File: src/rtl/camera64x64_host_if.sv
// Pin bundle between the 64x64 camera host reader and its environment.
// The host side uses the master modport; the camera/downstream side uses slave.
interface camera64x64_host_if;
    logic       EN;
    logic       INT;
    logic       LOOKUP;
    logic       MISO;
    logic       SCLK;
    logic       CS_N;
    logic [7:0] PIX_DATA;
    logic       PIX_VALID;
    logic       FRAME_TAG;
    logic       FRAME_DONE;
    logic       TMO;
    logic       BUSY;

    modport master (
        input  EN, INT, LOOKUP, MISO,
        output SCLK, CS_N, PIX_DATA, PIX_VALID, FRAME_TAG, FRAME_DONE, TMO, BUSY
    );

    modport slave (
        output EN, INT, LOOKUP, MISO,
        input  SCLK, CS_N, PIX_DATA, PIX_VALID, FRAME_TAG, FRAME_DONE, TMO, BUSY
    );
endinterface

File: src/rtl/camera64x64_host.sv
// Host-side SPI frame reader for the 64x64 camera: reads NBYTE pixel bytes per
// frame, then waits for a fresh INT edge (or the watchdog) before the next read.
module camera64x64_host #(
    parameter int          DIV     = 4,
    parameter int          NBYTE   = 4096,
    parameter logic [31:0] TIMEOUT = 32'h0000_5DC8
) (
    input  logic               CLK,
    input  logic               RST,
    camera64x64_host_if.master bus
);
    localparam int PW = $clog2(DIV + 1);
    localparam int BW = $clog2(NBYTE + 1);
    localparam logic [PW-1:0] PHASE_LAST = PW'(DIV - 1);
    localparam logic [BW-1:0] BYTE_LAST  = BW'(NBYTE - 1);
    localparam logic [31:0]   WD_LAST    = TIMEOUT - 32'd1;

    typedef enum logic [2:0] {IDLE, SETUP, SHIFT, HOLD, WAIT_INT} state_t;

    // Bit 0 = INT, bit 1 = LOOKUP, bit 2 = MISO
    logic [2:0] async_in;
    logic [2:0] sync_s;
    assign async_in = {bus.MISO, bus.LOOKUP, bus.INT};

    genvar gi;
    generate
        for (gi = 0; gi < 3; gi++) begin : g_sync
            logic s1_reg;
            logic s2_reg;
            always_ff @(posedge CLK or posedge RST) begin
                if (RST) begin
                    s1_reg <= 1'b0;
                    s2_reg <= 1'b0;
                end else begin
                    s1_reg <= async_in[gi];
                    s2_reg <= s1_reg;
                end
            end
            assign sync_s[gi] = s2_reg;
        end
    endgenerate

    logic int_s, lookup_s, miso_s;
    assign int_s    = sync_s[0];
    assign lookup_s = sync_s[1];
    assign miso_s   = sync_s[2];

    logic int_prev_reg;
    logic int_edge;
    assign int_edge = int_s & ~int_prev_reg;

    // The edge detector tracks INT in every state, so an edge that happened
    // outside WAIT_INT is already consumed by the time WAIT_INT is entered.
    always_ff @(posedge CLK or posedge RST) begin
        if (RST) int_prev_reg <= 1'b0;
        else     int_prev_reg <= int_s;
    end

    state_t        state_reg;
    logic [PW-1:0] phase_reg;
    logic [2:0]    bit_reg;
    logic [BW-1:0] byte_reg;
    logic [31:0]   wd_reg;
    logic [6:0]    shreg_reg;
    logic          sclk_reg, cs_n_reg, pix_valid_reg, frame_tag_reg;
    logic          frame_done_reg, tmo_reg, busy_reg;
    logic [7:0]    pix_data_reg;

    always_ff @(posedge CLK or posedge RST) begin
        if (RST) begin
            state_reg      <= IDLE;
            phase_reg      <= '0;
            bit_reg        <= '0;
            byte_reg       <= '0;
            wd_reg         <= '0;
            shreg_reg      <= '0;
            sclk_reg       <= 1'b0;
            cs_n_reg       <= 1'b1;
            pix_data_reg   <= 8'h00;
            pix_valid_reg  <= 1'b0;
            frame_tag_reg  <= 1'b0;
            frame_done_reg <= 1'b0;
            tmo_reg        <= 1'b0;
            busy_reg       <= 1'b0;
        end else begin
            pix_valid_reg  <= 1'b0;
            frame_done_reg <= 1'b0;
            tmo_reg        <= 1'b0;
            if (!bus.EN) begin
                state_reg <= IDLE;
                cs_n_reg  <= 1'b1;
                sclk_reg  <= 1'b0;
                busy_reg  <= 1'b0;
                phase_reg <= '0;
                bit_reg   <= '0;
                byte_reg  <= '0;
                wd_reg    <= '0;
            end else begin
                case (state_reg)
                    IDLE: begin
                        state_reg <= SETUP;
                        cs_n_reg  <= 1'b0;
                        busy_reg  <= 1'b1;
                        phase_reg <= '0;
                    end
                    SETUP: begin
                        if (phase_reg == PHASE_LAST) begin
                            phase_reg <= '0;
                            sclk_reg  <= 1'b1;
                            state_reg <= SHIFT;
                        end else begin
                            phase_reg <= phase_reg + 1'b1;
                        end
                    end
                    SHIFT: begin
                        if (phase_reg != PHASE_LAST) begin
                            phase_reg <= phase_reg + 1'b1;
                        end else if (sclk_reg) begin
                            // End of high phase: sample, MSB first
                            phase_reg <= '0;
                            sclk_reg  <= 1'b0;
                            shreg_reg <= {shreg_reg[5:0], miso_s};
                            if (bit_reg == 3'd7) begin
                                pix_data_reg  <= {shreg_reg, miso_s};
                                pix_valid_reg <= 1'b1;
                            end
                        end else begin
                            phase_reg <= '0;
                            bit_reg   <= bit_reg + 1'b1;
                            if (bit_reg == 3'd7 && byte_reg == BYTE_LAST) begin
                                byte_reg       <= '0;
                                cs_n_reg       <= 1'b1;
                                state_reg      <= HOLD;
                                frame_done_reg <= (DIV == 1);
                            end else begin
                                if (bit_reg == 3'd7) byte_reg <= byte_reg + 1'b1;
                                sclk_reg <= 1'b1;
                            end
                        end
                    end
                    HOLD: begin
                        if (phase_reg == PHASE_LAST) begin
                            phase_reg <= '0;
                            busy_reg  <= 1'b0;
                            wd_reg    <= '0;
                            state_reg <= WAIT_INT;
                        end else begin
                            phase_reg      <= phase_reg + 1'b1;
                            frame_done_reg <= (DIV >= 2) && (phase_reg == PW'(DIV - 2));
                        end
                    end
                    WAIT_INT: begin
                        // A fresh INT edge beats a coincident timeout
                        if (int_edge || wd_reg == WD_LAST) begin
                            tmo_reg       <= !int_edge;
                            frame_tag_reg <= lookup_s;
                            state_reg     <= SETUP;
                            cs_n_reg      <= 1'b0;
                            busy_reg      <= 1'b1;
                            phase_reg     <= '0;
                        end else begin
                            wd_reg <= wd_reg + 32'd1;
                        end
                    end
                    default: state_reg <= IDLE;
                endcase
            end
        end
    end

    assign bus.SCLK       = sclk_reg;
    assign bus.CS_N       = cs_n_reg;
    assign bus.PIX_DATA   = pix_data_reg;
    assign bus.PIX_VALID  = pix_valid_reg;
    assign bus.FRAME_TAG  = frame_tag_reg;
    assign bus.FRAME_DONE = frame_done_reg;
    assign bus.TMO        = tmo_reg;
    assign bus.BUSY       = busy_reg;
endmodule

File: src/flat_wrapper.sv
// flat-port wrapper written by rule: the top's interface ports become plain ports
module camera64x64_host_flat 
#(
    parameter int          DIV     = 4,
    parameter int          NBYTE   = 4096,
    parameter logic [31:0] TIMEOUT = 32'h0000_5DC8
)
  (CLK, RST, bus_EN, bus_INT, bus_LOOKUP, bus_MISO, bus_SCLK, bus_CS_N, bus_PIX_DATA, bus_PIX_VALID, bus_FRAME_TAG, bus_FRAME_DONE, bus_TMO, bus_BUSY);
  camera64x64_host_if bus_i ();
  input  logic CLK;
  input  logic RST;
  input wire logic [$bits(bus_i.EN)-1:0] bus_EN;
  input wire logic [$bits(bus_i.INT)-1:0] bus_INT;
  input wire logic [$bits(bus_i.LOOKUP)-1:0] bus_LOOKUP;
  input wire logic [$bits(bus_i.MISO)-1:0] bus_MISO;
  output wire logic [$bits(bus_i.SCLK)-1:0] bus_SCLK;
  output wire logic [$bits(bus_i.CS_N)-1:0] bus_CS_N;
  output wire logic [$bits(bus_i.PIX_DATA)-1:0] bus_PIX_DATA;
  output wire logic [$bits(bus_i.PIX_VALID)-1:0] bus_PIX_VALID;
  output wire logic [$bits(bus_i.FRAME_TAG)-1:0] bus_FRAME_TAG;
  output wire logic [$bits(bus_i.FRAME_DONE)-1:0] bus_FRAME_DONE;
  output wire logic [$bits(bus_i.TMO)-1:0] bus_TMO;
  output wire logic [$bits(bus_i.BUSY)-1:0] bus_BUSY;
  assign bus_i.EN = bus_EN;
  assign bus_i.INT = bus_INT;
  assign bus_i.LOOKUP = bus_LOOKUP;
  assign bus_i.MISO = bus_MISO;
  assign bus_SCLK = bus_i.SCLK;
  assign bus_CS_N = bus_i.CS_N;
  assign bus_PIX_DATA = bus_i.PIX_DATA;
  assign bus_PIX_VALID = bus_i.PIX_VALID;
  assign bus_FRAME_TAG = bus_i.FRAME_TAG;
  assign bus_FRAME_DONE = bus_i.FRAME_DONE;
  assign bus_TMO = bus_i.TMO;
  assign bus_BUSY = bus_i.BUSY;
  camera64x64_host #(.DIV(DIV), .NBYTE(NBYTE), .TIMEOUT(TIMEOUT)) u_core (.CLK(CLK), .RST(RST), .bus(bus_i));
endmodule
File: config.mk
export PLATFORM = asap7
export DESIGN_NAME = camera64x64_host_flat
export DESIGN_NICKNAME = d
export VERILOG_FILES = /design/src/rtl/camera64x64_host_if.sv /design/src/rtl/camera64x64_host.sv /design/src/flat_wrapper.sv
export SDC_FILE = /design/constraint.sdc
export NUM_CORES = 1
export LEC_CHECK = 0
export BUFFER_PORTS_ARGS = -buffer_cell BUFx2_ASAP7_75t_R
export CELL_PAD_IN_SITES_DETAIL_PLACEMENT = 1
export CELL_PAD_IN_SITES_GLOBAL_PLACEMENT = 1
export CORE_MARGIN = 1
export CORE_UTILIZATION = 56
export CORNER = TC
export CTS_BUF_LIST = BUFx2_ASAP7_75t_R
export DETAILED_ROUTE_END_ITERATION = 16
export GPL_TIMING_DRIVEN = 0
export HOLD_SLACK_MARGIN = 10.0
export PLACE_DENSITY = 0.95
export SKIP_CTS_REPAIR_TIMING = 1
export SLEW_MARGIN = 20
export SYNTH_ARGS = -nofsm -noshare
export SYNTH_HDL_FRONTEND = slang
export SYNTH_SLANG_ARGS = --single-unit
File: constraint.sdc
# times in ps, capacitances in fF
create_clock -name CLK -period 920 [get_ports CLK]
set_input_delay 276 -clock CLK [delete_from_list [all_inputs] [get_ports CLK]]
set_output_delay 276 -clock CLK [all_outputs]
set_load 2 [all_outputs]
==> metrics, run 1 <==
Die Wd=12.8 µm; #FFs+latches synth=83; pre-CTS WS=381 ps; die area=163 µm²; Max Fanout on Critical Path=5; num rows=39; die span in y=12.8 µm; Netlist cell types=30; final net count=565; Critical Setup Path Class=flop to output pin; achievable frequency=2090 MHz; CTS buffer count=9; total grt overflow=0; Critical-path top delay cell=DFFASRHQNx1; # clock sinks=83; layout cell share with drive strength beyond 1=0.287; Worst-Skew Late Latency=68 ps; port bufs=20; clk slew on worst S/H paths=41 ps; prevailing post-synth register cell=DFFASRHQNx1; Final Hold Viols=0; Mean Syn Cell Area=0.146 µm²; Max-Cap Viols=0; final setup fails=0; Final period util=0.521; CTS tree=built; fin util=0.657; unrepaired setup endpoints after global routing=no; vias post-DR=4,590; vias in the first global route=4,502; routed length per instance=2.11 µm; setup TNS=0 ps; pin count of the biggest net entering global routing=38; Diodes inserted=0; actual slew at the worst max-slew pin=83.8 ps; DRT iter0 DRCs=82; final wirelength=1.35 mm; Leak Pwr=53.2 nW; Synth Cell Area=64.8 µm²; Detailed Place HPWL=1.02 mm; design area=74.0 µm²; Root Driver=BUFx2; Final Skew=6.84 ps; H-tree Lvls=3; gate count of the mapped netlist=444; Required @ worst endpoint=644 ps; number of synthesis warnings=1; CP endpoint kind=output pin; Final WS setup=441 ps; Tot GR Track Use=0.106; Arr. time, crit path=203 ps; number of flip-flops under the largest register name=32; Worst IR Drop VDD=1.57 mV; critical path, cell by cell=INVx1, BUFx2; Async S/R FF share, synth=1.00; # DRC=0; post-synthesis sequential area ratio=0.485; fin. max-slew vios=0; global-route wire length before repair=2.23 mm; worst hold path class=flop to flop; Area Overhead vs Synth=14.1%; Pre-Repair DR Iteration Count=5; pwr/cell area=2260 mW/mm²; CORE AREA=113 µm²; post-DR vias/cell=7.15; Post-DRT Antenna Nets=0; GP Congestion=0.540; max_slew headroom=0.738; Initial Utilization=0.576; min cycle time layout=479 ps; placed inst area=72.8 µm²; CTS Buffer Depth=2; Critical Path Max Stage Delay=76 ps; CP startpoint kind=flop; outcome=complete, no violations; IO Pins=21
==> critical path, delay by kind of cell, from the launching register on <==
family | cells | cell delay [ps]
buffers and inverters | 2 | 59
DFF | 1 | 76
==> cell usage after synthesis, types with 2 or more instances <==
cell type	count	area (µm²)
AOI21x1	13	1.52
AOI22x1	4	0.583
BUFx2	20	1.46
XOR2x2	4	0.642
AO21x1	15	1.31
OR5x1	7	0.816
AND2x2	39	3.41
AO221x1	2	0.292
OR4x1	19	1.94
NOR2x1	8	0.700
XNOR2x2	4	0.642
OA211x2	4	0.467
AND4x1	13	1.33
OA31x2	4	0.875
AND3x1	11	0.962
OR2x2	12	1.05
OAI22x1	2	0.292
AND5x1	6	0.700
NOR3x1	3	0.481
AO32x1	3	0.350
INVx1	54	2.36
DFFASRHQNx1	83	31.5
OA22x2	3	0.437
OA21x2	31	3.16
OAI21x1	20	2.33
NAND2x1	22	1.92
OR3x1	35	3.06
==> per-stage QoR <==
stage	instances	hold WS, ps	power [mW]
after CTS	642	46.1	0.167
after detailed placement	626	48.5	0.119
after global routing	642	47.7	0.174
after global placement	624	47.2	0.118
final	642	45.5	0.167
after floorplan	526	46.6	0.111
==> cell type report <==
| class | instances | area (µm²) |
|---|---|---|
| buffer | 22 | 1.69 |
| clock buffer | 11 | 0.802 |
| clock inverter | 5 | 0.365 |
| fill | 849 | 38.6 |
| inverter | 54 | 2.39 |
| multi-input combinational | 284 | 29.3 |
| sequential | 83 | 31.5 |
| tap | 78 | 2.27 |
| tie | 83 | 3.63 |
| timing repair buffer | 22 | 2.10 |
==> layout by cell type, fill, tap and decap left out, types with 8 or more instances in the layout <==
| master | netlist | final |
|---|---|---|
| AO21x1 | 15 | 15 |
| OA21x2 | 31 | 31 |
| AND2x2 | 39 | 39 |
| TIEHIx1 | 1 | 83 |
| OR4x1 | 19 | 19 |
| AND4x1 | 13 | 13 |
| OR3x1 | 35 | 35 |
| NOR2x1 | 8 | 8 |
| AOI21x1 | 13 | 13 |
| DFFASRHQNx1 | 83 | 83 |
| INVx1 | 54 | 53 |
| NAND2x1 | 22 | 22 |
| OR2x2 | 12 | 12 |
| AND3x1 | 11 | 11 |
| OAI21x1 | 20 | 20 |
| BUFx2 | 20 | 51 |
==> worst paths after layout <==
| check | slack [ps] | to | from | cells past startpoint |
|---|---|---|---|---|
| max in group asynchronous | 624 | u_core.wd_reg[26] | RST | 3 |
| worst min register to register | 46 | u_core.g_sync[1].s2_reg | u_core.g_sync[1].s1_reg | 1 |
| worst min-delay path | 46 | u_core.g_sync[1].s2_reg | u_core.g_sync[1].s1_reg | 1 |
| worst max register to register | 504 | u_core.wd_reg[17] | u_core.wd_reg[0] | 8 |
| worst max-delay path | 441 | bus_SCLK | u_core.bus.SCLK | 2 |
| min in group asynchronous | 217 | u_core.byte_reg[2] | RST | 2 |
==> where the power goes <==
group,internal (mW),switching [mW]
registers,0.0738,0.00464
clock network,0.0140,0.0362
logic,0.0160,0.0227
total,0.104,0.0636
==> layer usage <==
layer,vias to the layer above,wire length (µm),global-route usage
M1,1685,-,-
M2,2620,455,0.224
M3,259,758,0.242
M4,26,115,0.0228
M5,0,24,0.0236
M6,0,0,0
M7,-,0,0
==> logic make-up after synthesis <==
| kind of cell | share of synthesized area |
|---|---|
| AO/OA/AOI/OAI | 0.179 |
| XOR/XNOR | 0.0198 |
| buffers and inverters | 0.0625 |
| flip-flops | 0.485 |
| other | 0.000675 |
| AND/OR/NAND/NOR | 0.253 |
No activity file was read; power rests on OpenSTA's default activity.
==> run 2, diff against run 1 <==
- CORE_UTILIZATION: 56 -> 52
- clock period: 920 -> 500 ps (I/O delays scaled with it)
==> metrics, run 2 (synthesis results as in run 1) <==
outcome=complete, no violations (unchanged); final net count=565 (unchanged); design area=74.1 µm² (was 74.0 µm²); pre-CTS WS=88.2 ps (was 381 ps); Die Wd=13.2 µm (was 12.8 µm); Worst IR Drop VDD=2.93 mV (was 1.57 mV); fin util=0.602 (was 0.657); Initial Utilization=0.527 (was 0.576); Area Overhead vs Synth=14.3% (was 14.1%); CTS Buffer Depth=2 (unchanged); die area=173 µm² (was 163 µm²); Worst Hold Launch=u_core.g_sync[1].s1_reg (unchanged); FILL cells=889 (was 849); CORE AREA=123 µm² (was 113 µm²); worst hold slack=44.5 ps (was 45.5 ps); Sequential Area=31.5 µm² (unchanged); Final WS setup=85.5 ps (was 441 ps); total grt overflow=0 (unchanged); Critical Setup Path Class=flop to flop (was flop to output pin); DRT iter0 DRCs=131 (was 82); H-tree Lvls=3 (unchanged); routed length per instance=2.05 µm (was 2.11 µm); register share of total power=0.463 (was 0.469); worst hold path class=flop to flop (unchanged); fin. max-slew vios=0 (unchanged); setup TNS=0 ps (unchanged); Worst-Skew Late Latency=68 ps (about the same); vias in the first global route=4,352 (was 4,502); Pre-Repair DR Iteration Count=3 (was 5); cell count after placement=630 (was 626); Final period util=0.829; final setup fails=0 (unchanged); CP startpoint=u_core.wd_reg[0] (was u_core.bus.SCLK); Comb power frac=0.227 (was 0.232); unrepaired setup endpoints after global routing=no (unchanged); GP Congestion=0.549 (was 0.540); CP endpoint kind=flop (was output pin); IO Pins=21 (unchanged); final wirelength=1.33 mm (was 1.35 mm); Root Driver=BUFx2 (unchanged); NetSw=0.122 mW (was 0.0636 mW); Diodes inserted=0 (unchanged); # clock sinks=83 (unchanged); port bufs=20 (unchanged); die span in y=13.2 µm (was 12.8 µm); Required @ worst endpoint=546 ps (was 644 ps); Final Hold Viols=0 (unchanged); number of flip-flops under the largest register name=32 (unchanged); r2r setup slk=85 ps (was 504 ps); Arr. time, crit path=461 ps (was 203 ps); # DRC=0 (unchanged); Total Power=0.312 mW (was 0.167 mW); max_slew headroom=0.666 (was 0.738); Final Skew=7.49 ps (was 6.84 ps); actual slew at the worst max-slew pin=107 ps (was 83.8 ps); Max Fanout on Critical Path=10 (was 5); Post-DRT Antenna Nets=0 (unchanged); CP startpoint kind=flop (unchanged); post-DR vias/cell=7.01 (was 7.15); clk slew on worst S/H paths=42 ps (was 41 ps); most frequent cells in the layout=83 x DFFASRHQNx1, 83 x TIEHIx1, 53 x INVx1 (unchanged); pin count of the biggest net entering global routing=33 (was 38); area of the multi-input gates=29.3 µm² (unchanged); min cycle time layout=415 ps; reg2reg start=u_core.wd_reg[0] (unchanged); clock network power share=0.309 (was 0.300); pwr/cell area=4210 mW/mm² (was 2260 mW/mm²); achievable frequency=2410 MHz; placed inst area=72.9 µm² (was 72.8 µm²); layout cell share with drive strength beyond 1=0.287 (unchanged); Final Non-Filler Cells=646 (was 642); Tot GR Track Use=0.0946 (was 0.106); num rows=41 (was 39); global-route wire length before repair=2.16 mm (was 2.23 mm); Leak Pwr=53.2 nW (about the same); CTS tree=built (unchanged); Max-Cap Viols=0 (unchanged); switch share=0.392 (was 0.380); vias post-DR=4,531 (was 4,590); Int Pwr=0.190 mW (was 0.104 mW); Detailed Place HPWL=985 µm (was 1.02 mm); CTS buffer count=9 (unchanged)
-- run 2: changes by cell type in the layout (fill, tap and decap cells not counted) --
cell	change
BUFx2	-2
INVx3	+2
BUFx16f	-1
INVx5	+1
BUFx12f	+1
INVx2	-1
-- run 2: layout make-up --
class / count / share of cell area
clock inverters: 7 / 0.00748
well taps: 82 / 0.0323
flip-flops and latches: 83 / 0.425
tie cells: 83 / 0.0490
plain buffers: 22 / 0.0228
multi-input cells: 284 / 0.395
inverters: 54 / 0.0323
repair buffers: 22 / 0.0275
clock buffers: 9 / 0.00885
-- run 2: layer usage --
metal / up-vias / global-route usage / wire (µm)
M1: 1685 / - / -
M2: 2600 / 0.209 / 469
M3: 227 / 0.214 / 744
M4: 19 / 0.0175 / 94
M5: 0 / 0.0181 / 17
M6: 0 / 0 / 0
M7: - / 0 / 0
-- run 2: worst max-delay path: stages (launching register included) --
cell and delay (ps):
DFFASRHQNx1 85, OR3x1 42, BUFx2 35, INVx1 15
AND5x1 57, AND3x1 42, BUFx2 40, NOR2x1 42
AOI22x1 29
-- run 2: power by group through the flow --
| stage | sequential (mW) | combinational [mW] | clock (mW) |
|---|---|---|---|
| 6_report | 0.144 | 0.0710 | 0.0965 |
| 4_1_cts | 0.144 | 0.0702 | 0.0971 |
| 3_3_place_gp | 0.149 | 0.0670 | 0 |
| 2_1_floorplan | 0.148 | 0.0572 | 0 |
| 5_1_grt | 0.145 | 0.0749 | 0.103 |
| 3_5_place_dp | 0.149 | 0.0699 | 0 |
-- run 2: path summary, 6_finish.rpt --
check                                           to  cells after the start
max                              u_core.wd_reg[17]                      8
min                        u_core.g_sync[1].s2_reg                      1
max reg2reg                      u_core.wd_reg[17]                      8
min in group asynchronous   u_core.bus.PIX_DATA[3]                      2
min reg2reg                u_core.g_sync[1].s2_reg                      1
max in group asynchronous          u_core.bus.CS_N                      3
==> run 3, diff against run 2 <==
- CORE_UTILIZATION: 52 -> 47
- PLACE_DENSITY: 0.95 -> 0.92
- clock period: 500 -> 335 ps (I/O delays scaled with it)
==> metrics, run 3 (synthesis results as in run 1) <==
outcome=complete, but fails checks (was complete, no violations); violated checks=negative setup slack; Final Skew=6.85 ps (was 7.49 ps); Max-Cap Viols=0 (unchanged); most frequent cells in the layout=83 x DFFASRHQNx1, 83 x TIEHIx1, 50 x INVx1 (was 83 x DFFASRHQNx1, 83 x TIEHIx1, 53 x INVx1); worst path buffer plus inverter count=1 (was 3); Arr. time, crit path=441 ps (was 461 ps); R2R Path End=u_core.wd_reg[27] (was u_core.wd_reg[17]); Worst Setup EP=u_core.wd_reg[27] (was u_core.wd_reg[17]); r2r setup slk=-56 ps (was 85 ps); Detailed Place HPWL=961 µm (was 985 µm); total grt overflow=0 (unchanged); achievable frequency=2560 MHz (was 2410 MHz); final net count=614 (was 565); Critical Setup Path Class=flop to flop (unchanged); # DRC=0 (unchanged); reg2reg start=u_core.wd_reg[3] (was u_core.wd_reg[0]); H-tree Lvls=3 (unchanged); Worst-Skew Late Latency=71 ps (was 68 ps); number of flip-flops under the largest register name=32 (unchanged); max_slew headroom=0.725 (was 0.666); Area Overhead vs Synth=24.7% (was 14.3%); design area=80.9 µm² (was 74.1 µm²); min cycle time layout=391 ps (was 415 ps); Max Fanout on Critical Path=5 (was 10); # clock sinks=83 (unchanged); Crit path depth=7 (was 8); crit-path leading delay family=simple AND/OR/NAND/NOR gates (unchanged); fin. max-slew vios=0 (unchanged); routed length per instance=2.13 µm (was 2.05 µm); IO Pins=21 (unchanged); vias post-DR=4,895 (was 4,531); Die Wd=13.7 µm (was 13.2 µm); final setup fails=23 (was 0); CTS Buffer Depth=2 (unchanged); Pre-Repair DR Iteration Count=6 (was 3); CORE AREA=136 µm² (was 123 µm²); CP endpoint kind=flop (unchanged); Tot GR Track Use=0.0859 (was 0.0946); CP startpoint=u_core.wd_reg[3] (was u_core.wd_reg[0]); placed inst area=73.5 µm² (was 72.9 µm²); worst hold path class=primary input to flop (was flop to flop); Root Driver=BUFx2 (unchanged); actual slew at the worst max-slew pin=88.1 ps (was 107 ps); Required @ worst endpoint=386 ps (was 546 ps); die area=189 µm² (was 173 µm²); cell count after placement=634 (was 630); CTS buffer count=9 (unchanged); die span in y=13.7 µm (was 13.2 µm); pin count of the biggest net entering global routing=39 (was 33); CTS tree=built (unchanged); CP startpoint kind=flop (unchanged); Final period util=1.17 (was 0.829); DRT iter0 DRCs=103 (was 131); Critical Path Max Stage Delay=69 ps (was 85 ps); critical path, cell by cell=BUFx6f, OR4x1, OR4x2, OR5x1, OR5x1, OR4x1, AOI22x1 (was OR3x1, BUFx2, INVx1, AND5x1, AND3x1, BUFx2, NOR2x1, AOI22x1); final wirelength=1.49 mm (was 1.33 mm); GP Congestion=0.541 (was 0.549); Diodes inserted=0 (unchanged); Final Hold Viols=0 (unchanged); Post-DRT Antenna Nets=0 (unchanged); port bufs=20 (unchanged); layout cell share with drive strength beyond 1=0.367 (was 0.287); Final WS setup=-55.5 ps (was 85.5 ps); clk slew on worst S/H paths=45 ps (was 42 ps); num rows=43 (was 41); vias in the first global route=4,401 (was 4,352); pwr/cell area=6020 mW/mm² (was 4210 mW/mm²); Initial Utilization=0.477 (was 0.527); Leak Pwr=68.0 nW (was 53.2 nW); FF-to-FF path depth=7 (was 8); global-route wire length before repair=2.11 mm (was 2.16 mm); Critical-path top delay cell=DFFASRHQNx1 (unchanged); Final Non-Filler Cells=699 (was 646); post-DR vias/cell=7.00 (was 7.01); unrepaired setup endpoints after global routing=yes (was no); Worst IR Drop VDD=3.15 mV (was 2.93 mV)
## run 3: cell type report
type,instances,area [µm²]
plain buffers,21,2.62
clock buffers,9,0.656
clock inverters,7,0.642
fillers,943,55.2
inverters,54,2.45
multi-input cells,285,30.3
flip-flops and latches,83,31.5
well taps,86,2.51
tie cells,83,3.63
repair buffers,71,6.60
## run 3: worst min path at each step
stage | start | slack (ps) | endpoint | cells after the start
4_1_cts | bus_INT | 19 | u_core.g_sync[0].s1_reg | 1
2_1_floorplan | u_core.g_sync[0].s1_reg | 47 | u_core.g_sync[0].s2_reg | 1
3_3_place_gp | u_core.g_sync[0].s1_reg | 47 | u_core.g_sync[0].s2_reg | 1
5_1_grt | bus_MISO | 14 | u_core.g_sync[2].s1_reg | 1
3_5_place_dp | u_core.g_sync[2].s1_reg | 47 | u_core.g_sync[2].s2_reg | 1
6_report | bus_LOOKUP | 22 | u_core.g_sync[1].s1_reg | 1
## run 3: routing by layer
layer  routed length (µm)  share of wire  global-route usage
M2                    514           0.35               0.179
M3                    827           0.56               0.193
M4                     99          0.066              0.0158
M5                     47          0.032              0.0282
M6                      0              0                   0
M7                      0              0                   0
## run 3: report_power, final
part | switching (mW) | total, mW | internal [mW]
sequential | 0.0106 | 0.213 | 0.203
combinational | 0.0685 | 0.122 | 0.0532
clock | 0.114 | 0.152 | 0.0384
## run 3: per-stage QoR
stage	setup slack, ps	power [mW]	utilization	TNS [ps]	hold slack (ps)
floorplan	-40.3	0.306	-	-137	46.6
finish	-55.5	0.487	0.594	-221	21.7
global route	-59.7	0.503	0.594	-330	13.7
global placement	-63.6	0.323	0.536	-923	46.8
detailed placement	-65.1	0.327	0.540	-1141	47.2
CTS	-71.8	0.473	0.550	-1493	18.9
